--- src/rtl/pulse_meter.sv ---
// Pulse-train meter: reports high width and period (in clock cycles) of a synchronised input.
// Optional glitch filter enabled by defining PULSE_METER_GLITCH_FILTER_EN (requires FILTER_LEN >= 2).
module pulse_meter #(
    parameter int WIDTH      = 8,
    parameter int FILTER_LEN = 2
) (
    input  logic             clock,
    input  logic             reset,
    input  logic             signal_in,
    input  logic             enable,
    output logic [WIDTH-1:0] high_width,
    output logic [WIDTH-1:0] period,
    output logic             valid,
    output logic             overflow,
    output logic             level
);

    typedef enum logic [1:0] {IDLE, HIGH, LOW} state_t;

    localparam logic [WIDTH-1:0] CMAX = '1;
    localparam logic [WIDTH-1:0] ONE  = WIDTH'(1);

    logic sync1, sync2, s, s_d, rise, fall;

    always_ff @(posedge clock) begin
        if (reset) begin
            sync1 <= 1'b0;
            sync2 <= 1'b0;
            s_d   <= 1'b0;
        end else begin
            sync1 <= signal_in;
            sync2 <= sync1;
            s_d   <= s;
        end
    end

`ifdef PULSE_METER_GLITCH_FILTER_EN
    // Previous synchroniser samples, newest in bit 0; s follows sync2 only once all agree.
    logic [FILTER_LEN-2:0] hist;
    logic                  agree;

    always_ff @(posedge clock) begin
        if (reset) begin
            hist <= '0;
        end else begin
            hist[0] <= sync2;
            for (int unsigned i = 1; i < FILTER_LEN - 1; i++)
                hist[i] <= hist[i-1];
        end
    end

    assign agree = sync2 ? (&hist) : ~(|hist);
    assign s     = agree ? sync2 : s_d;
`else
    assign s = sync2;
`endif

    assign rise  = s & ~s_d;
    assign fall  = ~s & s_d;
    assign level = s;

    state_t           state, state_n;
    logic [WIDTH-1:0] cnt, cnt_n, inc, hw, hw_n;
    logic [WIDTH-1:0] high_width_n, period_n;
    logic             sat, sat_n, overflow_n, valid_n;

    assign inc = (cnt == CMAX) ? CMAX : cnt + ONE;

    always_comb begin
        state_n      = state;
        cnt_n        = cnt;
        hw_n         = hw;
        sat_n        = sat;
        high_width_n = high_width;
        period_n     = period;
        overflow_n   = overflow;
        valid_n      = 1'b0;
        if (!enable) begin
            state_n = IDLE;
            cnt_n   = '0;
            sat_n   = 1'b0;
        end else begin
            case (state)
                IDLE: begin
                    if (rise) begin
                        state_n = HIGH;
                        cnt_n   = ONE;
                        sat_n   = 1'b0;
                    end
                end
                HIGH: begin
                    cnt_n = inc;
                    sat_n = sat | (inc == CMAX);
                    if (fall) begin
                        hw_n    = cnt;
                        state_n = LOW;
                    end
                end
                LOW: begin
                    if (rise) begin
                        period_n     = cnt;
                        high_width_n = hw;
                        overflow_n   = sat;
                        valid_n      = 1'b1;
                        cnt_n        = ONE;
                        sat_n        = 1'b0;
                        state_n      = HIGH;
                    end else begin
                        cnt_n = inc;
                        sat_n = sat | (inc == CMAX);
                    end
                end
                default: state_n = IDLE;
            endcase
        end
    end

    always_ff @(posedge clock) begin
        if (reset) begin
            state      <= IDLE;
            cnt        <= '0;
            hw         <= '0;
            sat        <= 1'b0;
            high_width <= '0;
            period     <= '0;
            overflow   <= 1'b0;
            valid      <= 1'b0;
        end else begin
            state      <= state_n;
            cnt        <= cnt_n;
            hw         <= hw_n;
            sat        <= sat_n;
            high_width <= high_width_n;
            period     <= period_n;
            overflow   <= overflow_n;
            valid      <= valid_n;
        end
    end

endmodule
--- config.mk ---
export PLATFORM = asap7
export DESIGN_NAME = pulse_meter
export DESIGN_NICKNAME = d
export VERILOG_FILES = /design/src/rtl/pulse_meter.sv
export SDC_FILE = /design/constraint.sdc
export NUM_CORES = 1
export LEC_CHECK = 0
export BUFFER_PORTS_ARGS = -buffer_cell BUFx2_ASAP7_75t_R
export CORE_MARGIN = 2.5
export CORE_UTILIZATION = 30
export CORNER = BC
export DETAILED_ROUTE_END_ITERATION = 7
export SETUP_SLACK_MARGIN = 40.0
export SYNTH_ARGS = -nofsm -noshare
export SYNTH_HDL_FRONTEND = slang
export SYNTH_SLANG_ARGS = --single-unit
--- constraint.sdc ---
# times in ps, capacitances in fF
create_clock -name clock -period 580 [get_ports clock]
set_input_delay 116 -clock clock [delete_from_list [all_inputs] [get_ports clock]]
set_output_delay 116 -clock clock [all_outputs]
set_load 1 [all_outputs]
==> metrics.yaml, run 1 <==
run_status:
  outcome: "completed"
cells_and_area:
  final_util_pct: 36.3
  antenna_cells: 0
  area_delta_synth_final_pct: 14.8
  mostFrequentLayoutCells: "40 x DFFHQNx1, 32 x INVx1, 28 x BUFx2"
  layout_commonest_cell: "DFFHQNx1"
  layout-drive-gt1-share_pct: 35.9
  n_fill_cell: 376
  finalNetCount: 212
yosys:
  synth_cells: 187
  syn_nets: 191
  ys_ff_latch: 40
  yosysWarnings: 1
  synth-seq-area-share_pct: 47.6
  syn_avg_cell_area_sq_um: 0.131
  synthesis.area_sq_um: 24.5
  synth.top_cell.area_share_pct: 47.6
  yosys-top-cells-area: "DFFHQNx1 48%, OA211x2 13%, NAND2x1 9.6%, INVx1 5.7%, OA21x2 3.3%"
  synth_top_area_cell: "DFFHQNx1"
  ys_types: 22
pwr:
  p_per_area_nw_per_um2: 6050
  ir_worst_vdd_v: 0.00121
  power_leakage_uw: 0.0181
routing:
  ant_nets: 0
  drc_errors: 0
  wl_m2_um: 193
  avgViaCountPerCell: 5.68
  route.m4.wl_um: 22
  wl_per_cell_um: 1.51
  wl_m3_um: 178
  vias: 1550
  first_pass_iters: 2
  drt_iter0_markers: 16
  wl_um: 411
clocking:
  cts_tree: "built"
  h-tree-depth: 2
  root_buffer: "BUFx2"
  clk_pin_slew_ps: 28
  cts_hold_buf: 0
  postCtsSetupBuffers: 0
  cts.path.max_buffers: 2
  numCtsBuffers: 5
  cts_resized: 0
  cts.sinks: 40
  clock_latency_ps: 40
setup_path:
  critical_path_required_ps: 610
  startpoint_type: "primary input"
  rr_worst_depth: 4
  r2r_start: "level$_SDFF_PP0_"
  worstPathCellList: "BUFx2 > INVx1 > AND2x2 > OAI21x1 > OR5x1 > NAND2x1"
  rrSetupSlack_ps: 374
  worstSetupPathType: "in -> reg"
  reg2reg_to: "high_width[2]$_SDFFE_PP0P_"
  critPathSlowestCell: "INVx1"
  critPathMaxFanout: 27
  slowest_delay_ps: 46
  end_kind: "register"
  critical_path_arrival_ps: 275
sta:
  tns_ps: 0
  period_minus_slack_ps: 244
  fmax_mhz: 4090
  tightest_slew_ps: 110
  slew_viol_final: 0
  final.period_utilization_pct: 42.2
  finalHoldViolCount: 0
  setup_violations: 0
  finalClockSkew_ps: 4.04
  rsz0062_at_grt: "no"
  max_slew_margin_pct: 65.6
global_route:
  grt_pass1_wl_um: 666
  grt_pass1_vias: 1390
  grt_max_degree: 28
  grt_usage_pct: 2.64
  grt-ovfl-total: 0
min_path:
  hold_depth: 1
  hold_class: "reg -> reg"
  hp-start: "sync1$_SDFF_PP0_"
  holdPathEnd: "level$_SDFF_PP0_"
floorplanning:
  die-area_sq_um: 197
  die_w_um: 14.0
  std_cell_rows: 32
  coreArea_sq_um: 77.4
  initial_core_util_pct: 31.6
  ios: 23
  die_y_um: 14.0
place:
  hpwl_um: 312
  portBuffers: 22
  routabilityCongestion: 0.509
job:
  drv_cap: 0
-- per-layer routing --
metal,global-route usage (%),part of all wire (%),vias up
M2,6.31,47,798
M1,-,-,667
M4,0.987,5.4,18
M6,0,0,0
M7,0,0,-
M5,1.15,4.1,0
M3,4.50,43,67
-- synth_stat cells --
master and instances:
OAI21x1 3, OR2x2 1, OR3x2 1, INVx1 32
OAI22x1 1, AO21x1 8, OR5x1 3, NAND2x1 27
OR3x1 2, OR4x1 2, OA211x2 27, AO22x1 3
BUFx3 1, XNOR2x2 1, DFFHQNx1 40, BUFx2 7
AOI21x1 1, OR4x2 2, OA21x2 8, AND2x2 5
NOR2x1 9, AND3x1 3
-- final cells by class --
type                            instances  area (sq um)  area share, %
Inverter                               32          1.40           4.98
Clock buffer                            7         0.671           2.39
Clock inverter                          1        0.0729          0.259
Timing Repair Buffer                   22          1.60           5.71
Multi-Input combinational cell        107          10.8           38.5
Tap cell                               64          1.87           6.64
Sequential cell                        40          11.7           41.5
-- power breakdown --
part | internal [uW] | switching [uW] | leakage, uW | total (uW)
clock network | 26.5 | 34.4 | 0.000538 | 60.9
logic | 1.92 | 3.01 | 0.0110 | 4.95
registers | 104 | 0.602 | 0.00659 | 104
total | 132 | 38.0 | 0.0181 | 170
-- flip-flops by register name, indices dropped and copies added, names as in the netlist --
| signal | flops |
|---|---|
| high_width | 8 |
| valid | 1 |
| period | 8 |
| hw | 8 |
| state | 2 |
| level | 1 |
| cnt | 8 |
| overflow | 1 |
| sync1 | 1 |
| s_d | 1 |
| sat | 1 |
-- worst max path at each step --
stage	cells after the start	to	slack, ps	startpoint
detailed placement	6	sat$_SDFFE_PP0P_	289	reset
finish	6	sat$_SDFFE_PP0P_	336	reset
global route	6	sat$_SDFFE_PP0P_	329	reset
CTS	6	sat$_SDFFE_PP0P_	335	reset
floorplan	6	period[5]$_SDFFE_PP0P_	335	enable
global placement	6	sat$_SDFFE_PP0P_	289	reset
-- per-stage QoR --
stage               power [uW]  worst slack [ps]  instance area, sq um  hold WS, ps  instances
floorplan                  112               335                  24.5         32.4        187
global placement           113               289                  27.4         35.4        265
detailed placement         113               289                  27.4         34.5        265
CTS                        172               335                  28.1         36.7        273
global route               176               329                  28.1         39.4        273
finish                     170               336                  28.1         35.7        273
-- critical path: cells and delay by family --
family          cells  cell delay [ps]
buf+inv             2               63
simple gates        3               77
compound gates      1               16
-- logic make-up after synthesis --
family	count (synthesis)	share of synthesized area [%]
flip-flops	40	47.6
XOR/XNOR	1	0.655
AO/OA/AOI/OAI	51	23.2
buffers and inverters	40	8.15
AND/OR/NAND/NOR	55	20.4
No activity file was read; power rests on OpenSTA's default activity.
==> run 2: changes to the inputs <==
Settings changed: ABC_AREA set to 1.
Clock period 580 ps to 250 ps, I/O delays scaled along.
==> metrics.yaml, run 2 <==
run_status:
  outcome: "completed"  # unchanged
cells_and_area:
  fin_cells: 302  # was 273
  area_delta_synth_final_pct: 14.5  # was 14.8%
  mostFrequentLayoutCells: "40 x INVx1, 40 x DFFHQNx1, 32 x OA21x2"  # was 40 x DFFHQNx1, 32 x INVx1, 28 x BUFx2
  layout-drive-gt1-share_pct: 39.3  # was 35.9%
  finalNetCount: 237  # was 212
  antenna_cells: 0  # unchanged
routing:
  wl_m2_um: 199  # was 193 um
  wl_per_cell_um: 1.51  # about the same
  drt_iter0_markers: 18  # was 16
  avgViaCountPerCell: 5.47  # was 5.68
  vias: 1651  # was 1550
  route.m4.wl_um: 27  # was 22 um
  first_pass_iters: 4  # was 2
  drc_errors: 0  # unchanged
  wl_um: 456  # was 411 um
  ant_nets: 0  # unchanged
  wl_m3_um: 211  # was 178 um
setup_path:
  startpoint_type: "register"  # was primary input
  critical_path_required_ps: 282  # was 610 ps
  startpoint: "level$_SDFF_PP0_"  # was reset
  critical_path_arrival_ps: 220  # was 275 ps
  crit_end: "period[4]$_SDFFE_PP0P_"  # was sat$_SDFFE_PP0P_
  end_kind: "register"  # unchanged
  critPathMaxFanout: 19  # was 27
  rr_worst_depth: 5  # was 4
  reg2reg_to: "period[4]$_SDFFE_PP0P_"  # was high_width[2]$_SDFFE_PP0P_
  rrSetupSlack_ps: 62  # was 374 ps
  r2r_start: "level$_SDFF_PP0_"  # unchanged
  worstSetupPathType: "reg -> reg"  # was in -> reg
clocking:
  cts_tree: "built"  # unchanged
  cts_hold_buf: 0  # unchanged
  clk_pin_slew_ps: 26  # was 28 ps
  clock_latency_ps: 40  # about the same
  h-tree-depth: 2  # unchanged
  numCtsBuffers: 5  # unchanged
  postCtsSetupBuffers: 0  # unchanged
  cts_resized: 0  # unchanged
  cts.sinks: 40  # unchanged
  root_buffer: "BUFx2"  # unchanged
  cts.path.max_buffers: 2  # unchanged
floorplanning:
  die_w_um: 14.4  # was 14.0 um
  initial_core_util_pct: 31.1  # was 31.6%
  coreArea_sq_um: 85.8  # was 77.4 sq um
  die_y_um: 14.4  # was 14.0 um
  die-area_sq_um: 208  # was 197 sq um
  std_cell_rows: 34  # was 32
  ios: 23  # unchanged
sta:
  max_slew_margin_pct: 82.6  # was 65.6%
  final.period_utilization_pct: 75.4
  slew_viol_final: 0  # unchanged
  finalHoldViolCount: 0  # unchanged
  tightest_slew_ps: 55.8  # was 110 ps
  fmax_mhz: 5310
  tns_ps: 0  # unchanged
  period_minus_slack_ps: 188
  finalClockSkew_ps: 3.83  # was 4.04 ps
  setup_violations: 0  # unchanged
  rsz0062_at_grt: "no"  # unchanged
place:
  placedCellCount: 294  # was 265
  routabilityCongestion: 0.522  # was 0.509
  hpwl_um: 352  # was 312 um
  portBuffers: 22  # unchanged
yosys:
  yosys-top-cells-area: "DFFHQNx1 44%, OA21x2 12%, INVx1 6.6%, NAND2x1 5.9%, AO21x1 4.3%"  # was DFFHQNx1 48%, OA211x2 13%, NAND2x1 9.6%, INVx1 5.7%, OA21x2 3.3%
  synth.top_cell.area_share_pct: 43.7  # was 47.6%
  ys_top_cells_by_count: "40 x DFFHQNx1, 40 x INVx1, 32 x OA21x2, 18 x NAND2x1, 13 x AO21x1"  # was 40 x DFFHQNx1, 32 x INVx1, 27 x NAND2x1, 27 x OA211x2, 9 x NOR2x1
  yosysWarnings: 1  # unchanged
  ys_ff_latch: 40  # unchanged
  synth_top_area_cell: "DFFHQNx1"  # unchanged
  synthesis.area_sq_um: 26.7  # was 24.5 sq um
  synthFlopType: "DFFHQNx1"  # unchanged
  synth_cells: 208  # was 187
  synth-seq-area-share_pct: 43.7  # was 47.6%
  synthArstFlopShare_pct: 0  # unchanged
  ys_types: 28  # was 22
  syn_avg_cell_area_sq_um: 0.128  # was 0.131 sq um
  syn_nets: 212  # was 191
global_route:
  grt_max_degree: 26  # was 28
  grt_usage_pct: 2.73  # was 2.64%
  grt_pass1_vias: 1539  # was 1390
  grt-ovfl-total: 0  # unchanged
  grt_pass1_wl_um: 740  # was 666 um
pwr:
  power_leakage_uw: 0.0203  # was 0.0181 uW
  ir_worst_vdd_v: 0.00250  # was 0.00121 V
  p_comb_share_pct: 3.7  # was 2.9%
  p_sw_uw: 90.1  # was 38.0 uW
  intPower_uw: 307  # was 132 uW
  p_per_area_nw_per_um2: 13000  # was 6050 nW/um^2
  clkPwrFrac_pct: 35.4  # was 35.8%
  p_seq_share_pct: 60.9  # was 61.3%
  swShare_pct: 22.7  # was 22.4%
min_path:
  hold_class: "in -> reg"  # was reg -> reg
job:
  drv_cap: 0  # unchanged
run 2: cell count changes in the layout (fill, tap and decap cells not counted), moves of 5 or more:
cell     delta
NAND2x1     -9
AO21x1      +5
OA21x2     +24
OA211x2    -18
AOI21x1     +6
INVx1       +8
run 2: power groups by stage:
stage	sequential (uW)	clock, uW	combinational, uW
detailed placement	252	0	14.9
finish	242	141	14.8
CTS	242	144	15.0
global placement	252	0	14.9
global route	242	150	15.6
floorplan	251	0	11.8
run 2: worst max-delay path: stages, from the launching register on:
cell and delay [ps]:
DFFHQNx1 57, NOR2x1 24, INVx1 15, NOR2x2 27, INVx3 29, OA21x2 22
run 2: routing by layer:
layer  GRT usage [%]  vias up  part of all wire [%]
M7                 0        -                     0
M5              1.01        0                   3.7
M2              5.86      853                    44
M6                 0        0                     0
M3              5.07       64                    46
M4              1.46       19                   5.9
M1                 -      715                     -
run 2: kinds of logic (layout without fill, tap and decap cells):
kind of cell    Yosys count  count (layout)  share of synthesized area, %
simple gates             43              43                          16.3
xor+xnor                  3               3                          1.86
buf+inv                  52              78                          10.4
flops                    40              40                          43.7
compound gates           70              70                          27.7
run 2: cell type report:
class,instances,area (sq um)
fillers,412,55.2
multi-input cells,116,12.2
flip-flops and latches,40,11.7
inverters,46,2.14
well taps,68,1.98
repair buffers,24,1.78
clock buffers,7,0.671
clock inverters,1,0.0729
run 2: worst min path at each step:
stage	startpoint	to	slack [ps]	cells past startpoint
floorplan	sync1$_SDFF_PP0_	level$_SDFF_PP0_	32	1
global placement	sync1$_SDFF_PP0_	level$_SDFF_PP0_	36	1
detailed placement	sync1$_SDFF_PP0_	level$_SDFF_PP0_	34	1
CTS	reset	s_d$_SDFF_PP0_	18	2
global route	reset	s_d$_SDFF_PP0_	16	2
finish	reset	s_d$_SDFF_PP0_	19	2
run 2: metrics by stage:
step / hold WS, ps / area, sq um / setup slack [ps] / total power, uW / utilization, %
final: 18.5 / 30.6 / 61.5 / 397 / 35.6
after global routing: 16.5 / 30.6 / 52.0 / 408 / 35.6
after CTS: 18.1 / 30.6 / 63.1 / 401 / 35.6
after detailed placement: 34.3 / 29.8 / 62.7 / 266 / 34.8
after global placement: 35.7 / 29.8 / 65.7 / 266 / 34.8
after floorplan: 32.4 / 26.7 / 81.4 / 263 / -
==> run 3: changes to the inputs <==
Clock period 250 ps to 150 ps, I/O delays scaled along.
==> metrics.yaml, run 3 (same netlist as run 2, synthesis figures left out) <==
setup_path:
  r2r_start: "state[0]$_SDFFE_PP0P_"  # was level$_SDFF_PP0_
  rr_worst_depth: 7  # was 5
  critical_path_required_ps: 120  # was 282 ps
  critPathMaxFanout: 3  # was 19
  crit_end: "level"  # was period[4]$_SDFFE_PP0P_
  reg2reg_to: "overflow$_SDFFE_PP0P_"  # was period[4]$_SDFFE_PP0P_
  critical_path_arrival_ps: 129  # was 220 ps
  startpoint_type: "register"  # unchanged
  rrSetupSlack_ps: -8  # was 62 ps
  startpoint: "level$_SDFF_PP0_"  # unchanged
  worstSetupPathType: "reg -> out"  # was reg -> reg
  end_kind: "output pin"  # was register
clocking:
  cts.path.max_buffers: 2  # unchanged
  root_buffer: "BUFx2"  # unchanged
  cts_tree: "built"  # unchanged
  h-tree-depth: 2  # unchanged
  clk_pin_slew_ps: 28  # was 26 ps
  numCtsBuffers: 5  # unchanged
  cts.sinks: 40  # unchanged
  clock_latency_ps: 40  # about the same
run_status:
  outcome: "complete, but fails checks"  # was completed
  violations: "negative setup slack"
cells_and_area:
  area_delta_synth_final_pct: 37.5  # was 14.5%
  mostFrequentLayoutCells: "64 x BUFx3, 38 x INVx1, 37 x DFFHQNx1"  # was 40 x INVx1, 40 x DFFHQNx1, 32 x OA21x2
  fin_area_sq_um: 36.7  # was 30.6 sq um
  layout_commonest_cell: "BUFx3"
  n_fill_cell: 458  # was 412
  seqCellArea_sq_um: 11.7  # about the same
  layout-drive-gt1-share_pct: 54.9  # was 39.3%
  antenna_cells: 0  # unchanged
  fin_cells: 356  # was 302
  multi_input_area_sq_um: 12.8  # was 12.2 sq um
  finalNetCount: 291  # was 237
floorplanning:
  std_cell_rows: 34  # unchanged
  die-area_sq_um: 208  # unchanged
  die_y_um: 14.4  # unchanged
  die_w_um: 14.4  # unchanged
  coreArea_sq_um: 85.8  # unchanged
  initial_core_util_pct: 31.1  # unchanged
  ios: 23  # unchanged
pwr:
  ir_worst_vdd_v: 0.00438  # was 0.00250 V
  swShare_pct: 23.4  # was 22.7%
  p_seq_share_pct: 61.5  # was 60.9%
  clkPwrFrac_pct: 33.2  # was 35.4%
  p_per_area_nw_per_um2: 17900  # was 13000 nW/um^2
  p_comb_share_pct: 5.4  # was 3.7%
  p_sw_uw: 153  # was 90.1 uW
  intPower_uw: 502  # was 307 uW
  power_leakage_uw: 0.0291  # was 0.0203 uW
routing:
  wl_m2_um: 220  # was 199 um
  wl_um: 533  # was 456 um
  route.m4.wl_um: 27  # unchanged
  vias: 1935  # was 1651
  drt_iter0_markers: 24  # was 18
  first_pass_iters: 3  # was 4
  wl_m3_um: 272  # was 211 um
  ant_nets: 0  # unchanged
  drc_errors: 0  # unchanged
  wl_per_cell_um: 1.50  # was 1.51 um
  avgViaCountPerCell: 5.44  # was 5.47
sta:
  slew_viol_final: 0  # unchanged
  setup_violations: 34  # was 0
  finalClockSkew_ps: 3.76  # was 3.83 ps
  tightest_slew_ps: 48.8  # was 55.8 ps
  fmax_mhz: 6270
  period_minus_slack_ps: 159
  final.period_utilization_pct: 106
  finalHoldViolCount: 0  # unchanged
  max_slew_margin_pct: 84.7  # was 82.6%
  rsz0062_at_grt: "yes"  # was no
  finalWorstSetupSlack_ps: -9.46  # was 61.5 ps
place:
  placedCellCount: 319  # was 294
  postPlaceCellArea_sq_um: 32.6  # was 29.8 sq um
  place_ws_ps: -10.4  # was 62.7 ps
  portBuffers: 22  # unchanged
  hpwl_um: 390  # was 352 um
  routabilityCongestion: 0.546  # was 0.522
min_path:
  hold_class: "in -> reg"  # unchanged
global_route:
  grt_pass1_wl_um: 858  # was 740 um
  grt_max_degree: 26  # unchanged
  grt_pass1_vias: 1873  # was 1539
  grt_usage_pct: 3.18  # was 2.73%
  grt-ovfl-total: 0  # unchanged
job:
  drv_cap: 0  # unchanged
[run 3: critical path, cell delays in order (launching register included)]
cell and delay [ps]:
DFFHQNx2 53, BUFx3 20, INVx2 5, BUFx3 11
[run 3: layout make-up]
cell class,instances,area share [%]
clock buffer,8,1.83
inverter,46,6.00
multi-input combinational,116,34.9
tap,68,5.40
timing repair buffer,78,19.9
sequential,40,31.9
[run 3: timing repair]
action                                  4_1_cts  5_1_grt
pin swaps                                    24       18
gates resized for setup                      31        2
endpoints found under the setup margin       56       56
endpoints found under the hold margin         1        0
setup buffers                                18        8
gates cloned                                  2        0
hold buffers                                  1        0
[run 3: worst min path at each step]
stage	to	startpoint	slack, ps	cells past startpoint
2_1_floorplan	s_d$_SDFF_PP0_	reset	25	1
3_3_place_gp	level$_SDFF_PP0_	sync1$_SDFF_PP0_	35	1
3_5_place_dp	level$_SDFF_PP0_	sync1$_SDFF_PP0_	35	1
4_1_cts	s_d$_SDFF_PP0_	reset	7	3
5_1_grt	level$_SDFF_PP0_	reset	5	3
6_report	s_d$_SDFF_PP0_	reset	8	3
[run 3: through the flow]
| step | utilization [%] | hold WS, ps | total power, uW | setup TNS [ps] |
|---|---|---|---|---|
| after floorplan | - | 25.2 | 440 | -161 |
| after detailed placement | 38.1 | 35.1 | 451 | -199 |
| after global placement | 38.1 | 35.0 | 451 | -182 |
| after global routing | 42.8 | 5.18 | 675 | -360 |
| final | 42.8 | 8.04 | 655 | -162 |
| after CTS | 41.8 | 6.95 | 658 | -173 |
[run 3: routing by layer]
metal	vias to the layer above	track usage (%)	part of all wire, %
M1	823	-	-
M2	1032	6.50	41
M3	56	6.68	51
M4	24	1.35	5.1
M5	0	0.895	2.3
M6	0	0	0
M7	-	0	0
[run 3: power by group through the flow]
stage | Clock [uW] | Sequential [uW] | Combinational, uW
2_1_floorplan | 0 | 419 | 21.2
3_3_place_gp | 0 | 419 | 32.1
3_5_place_dp | 0 | 419 | 32.2
4_1_cts | 221 | 403 | 34.6
5_1_grt | 235 | 403 | 36.7
6_report | 217 | 403 | 35.2
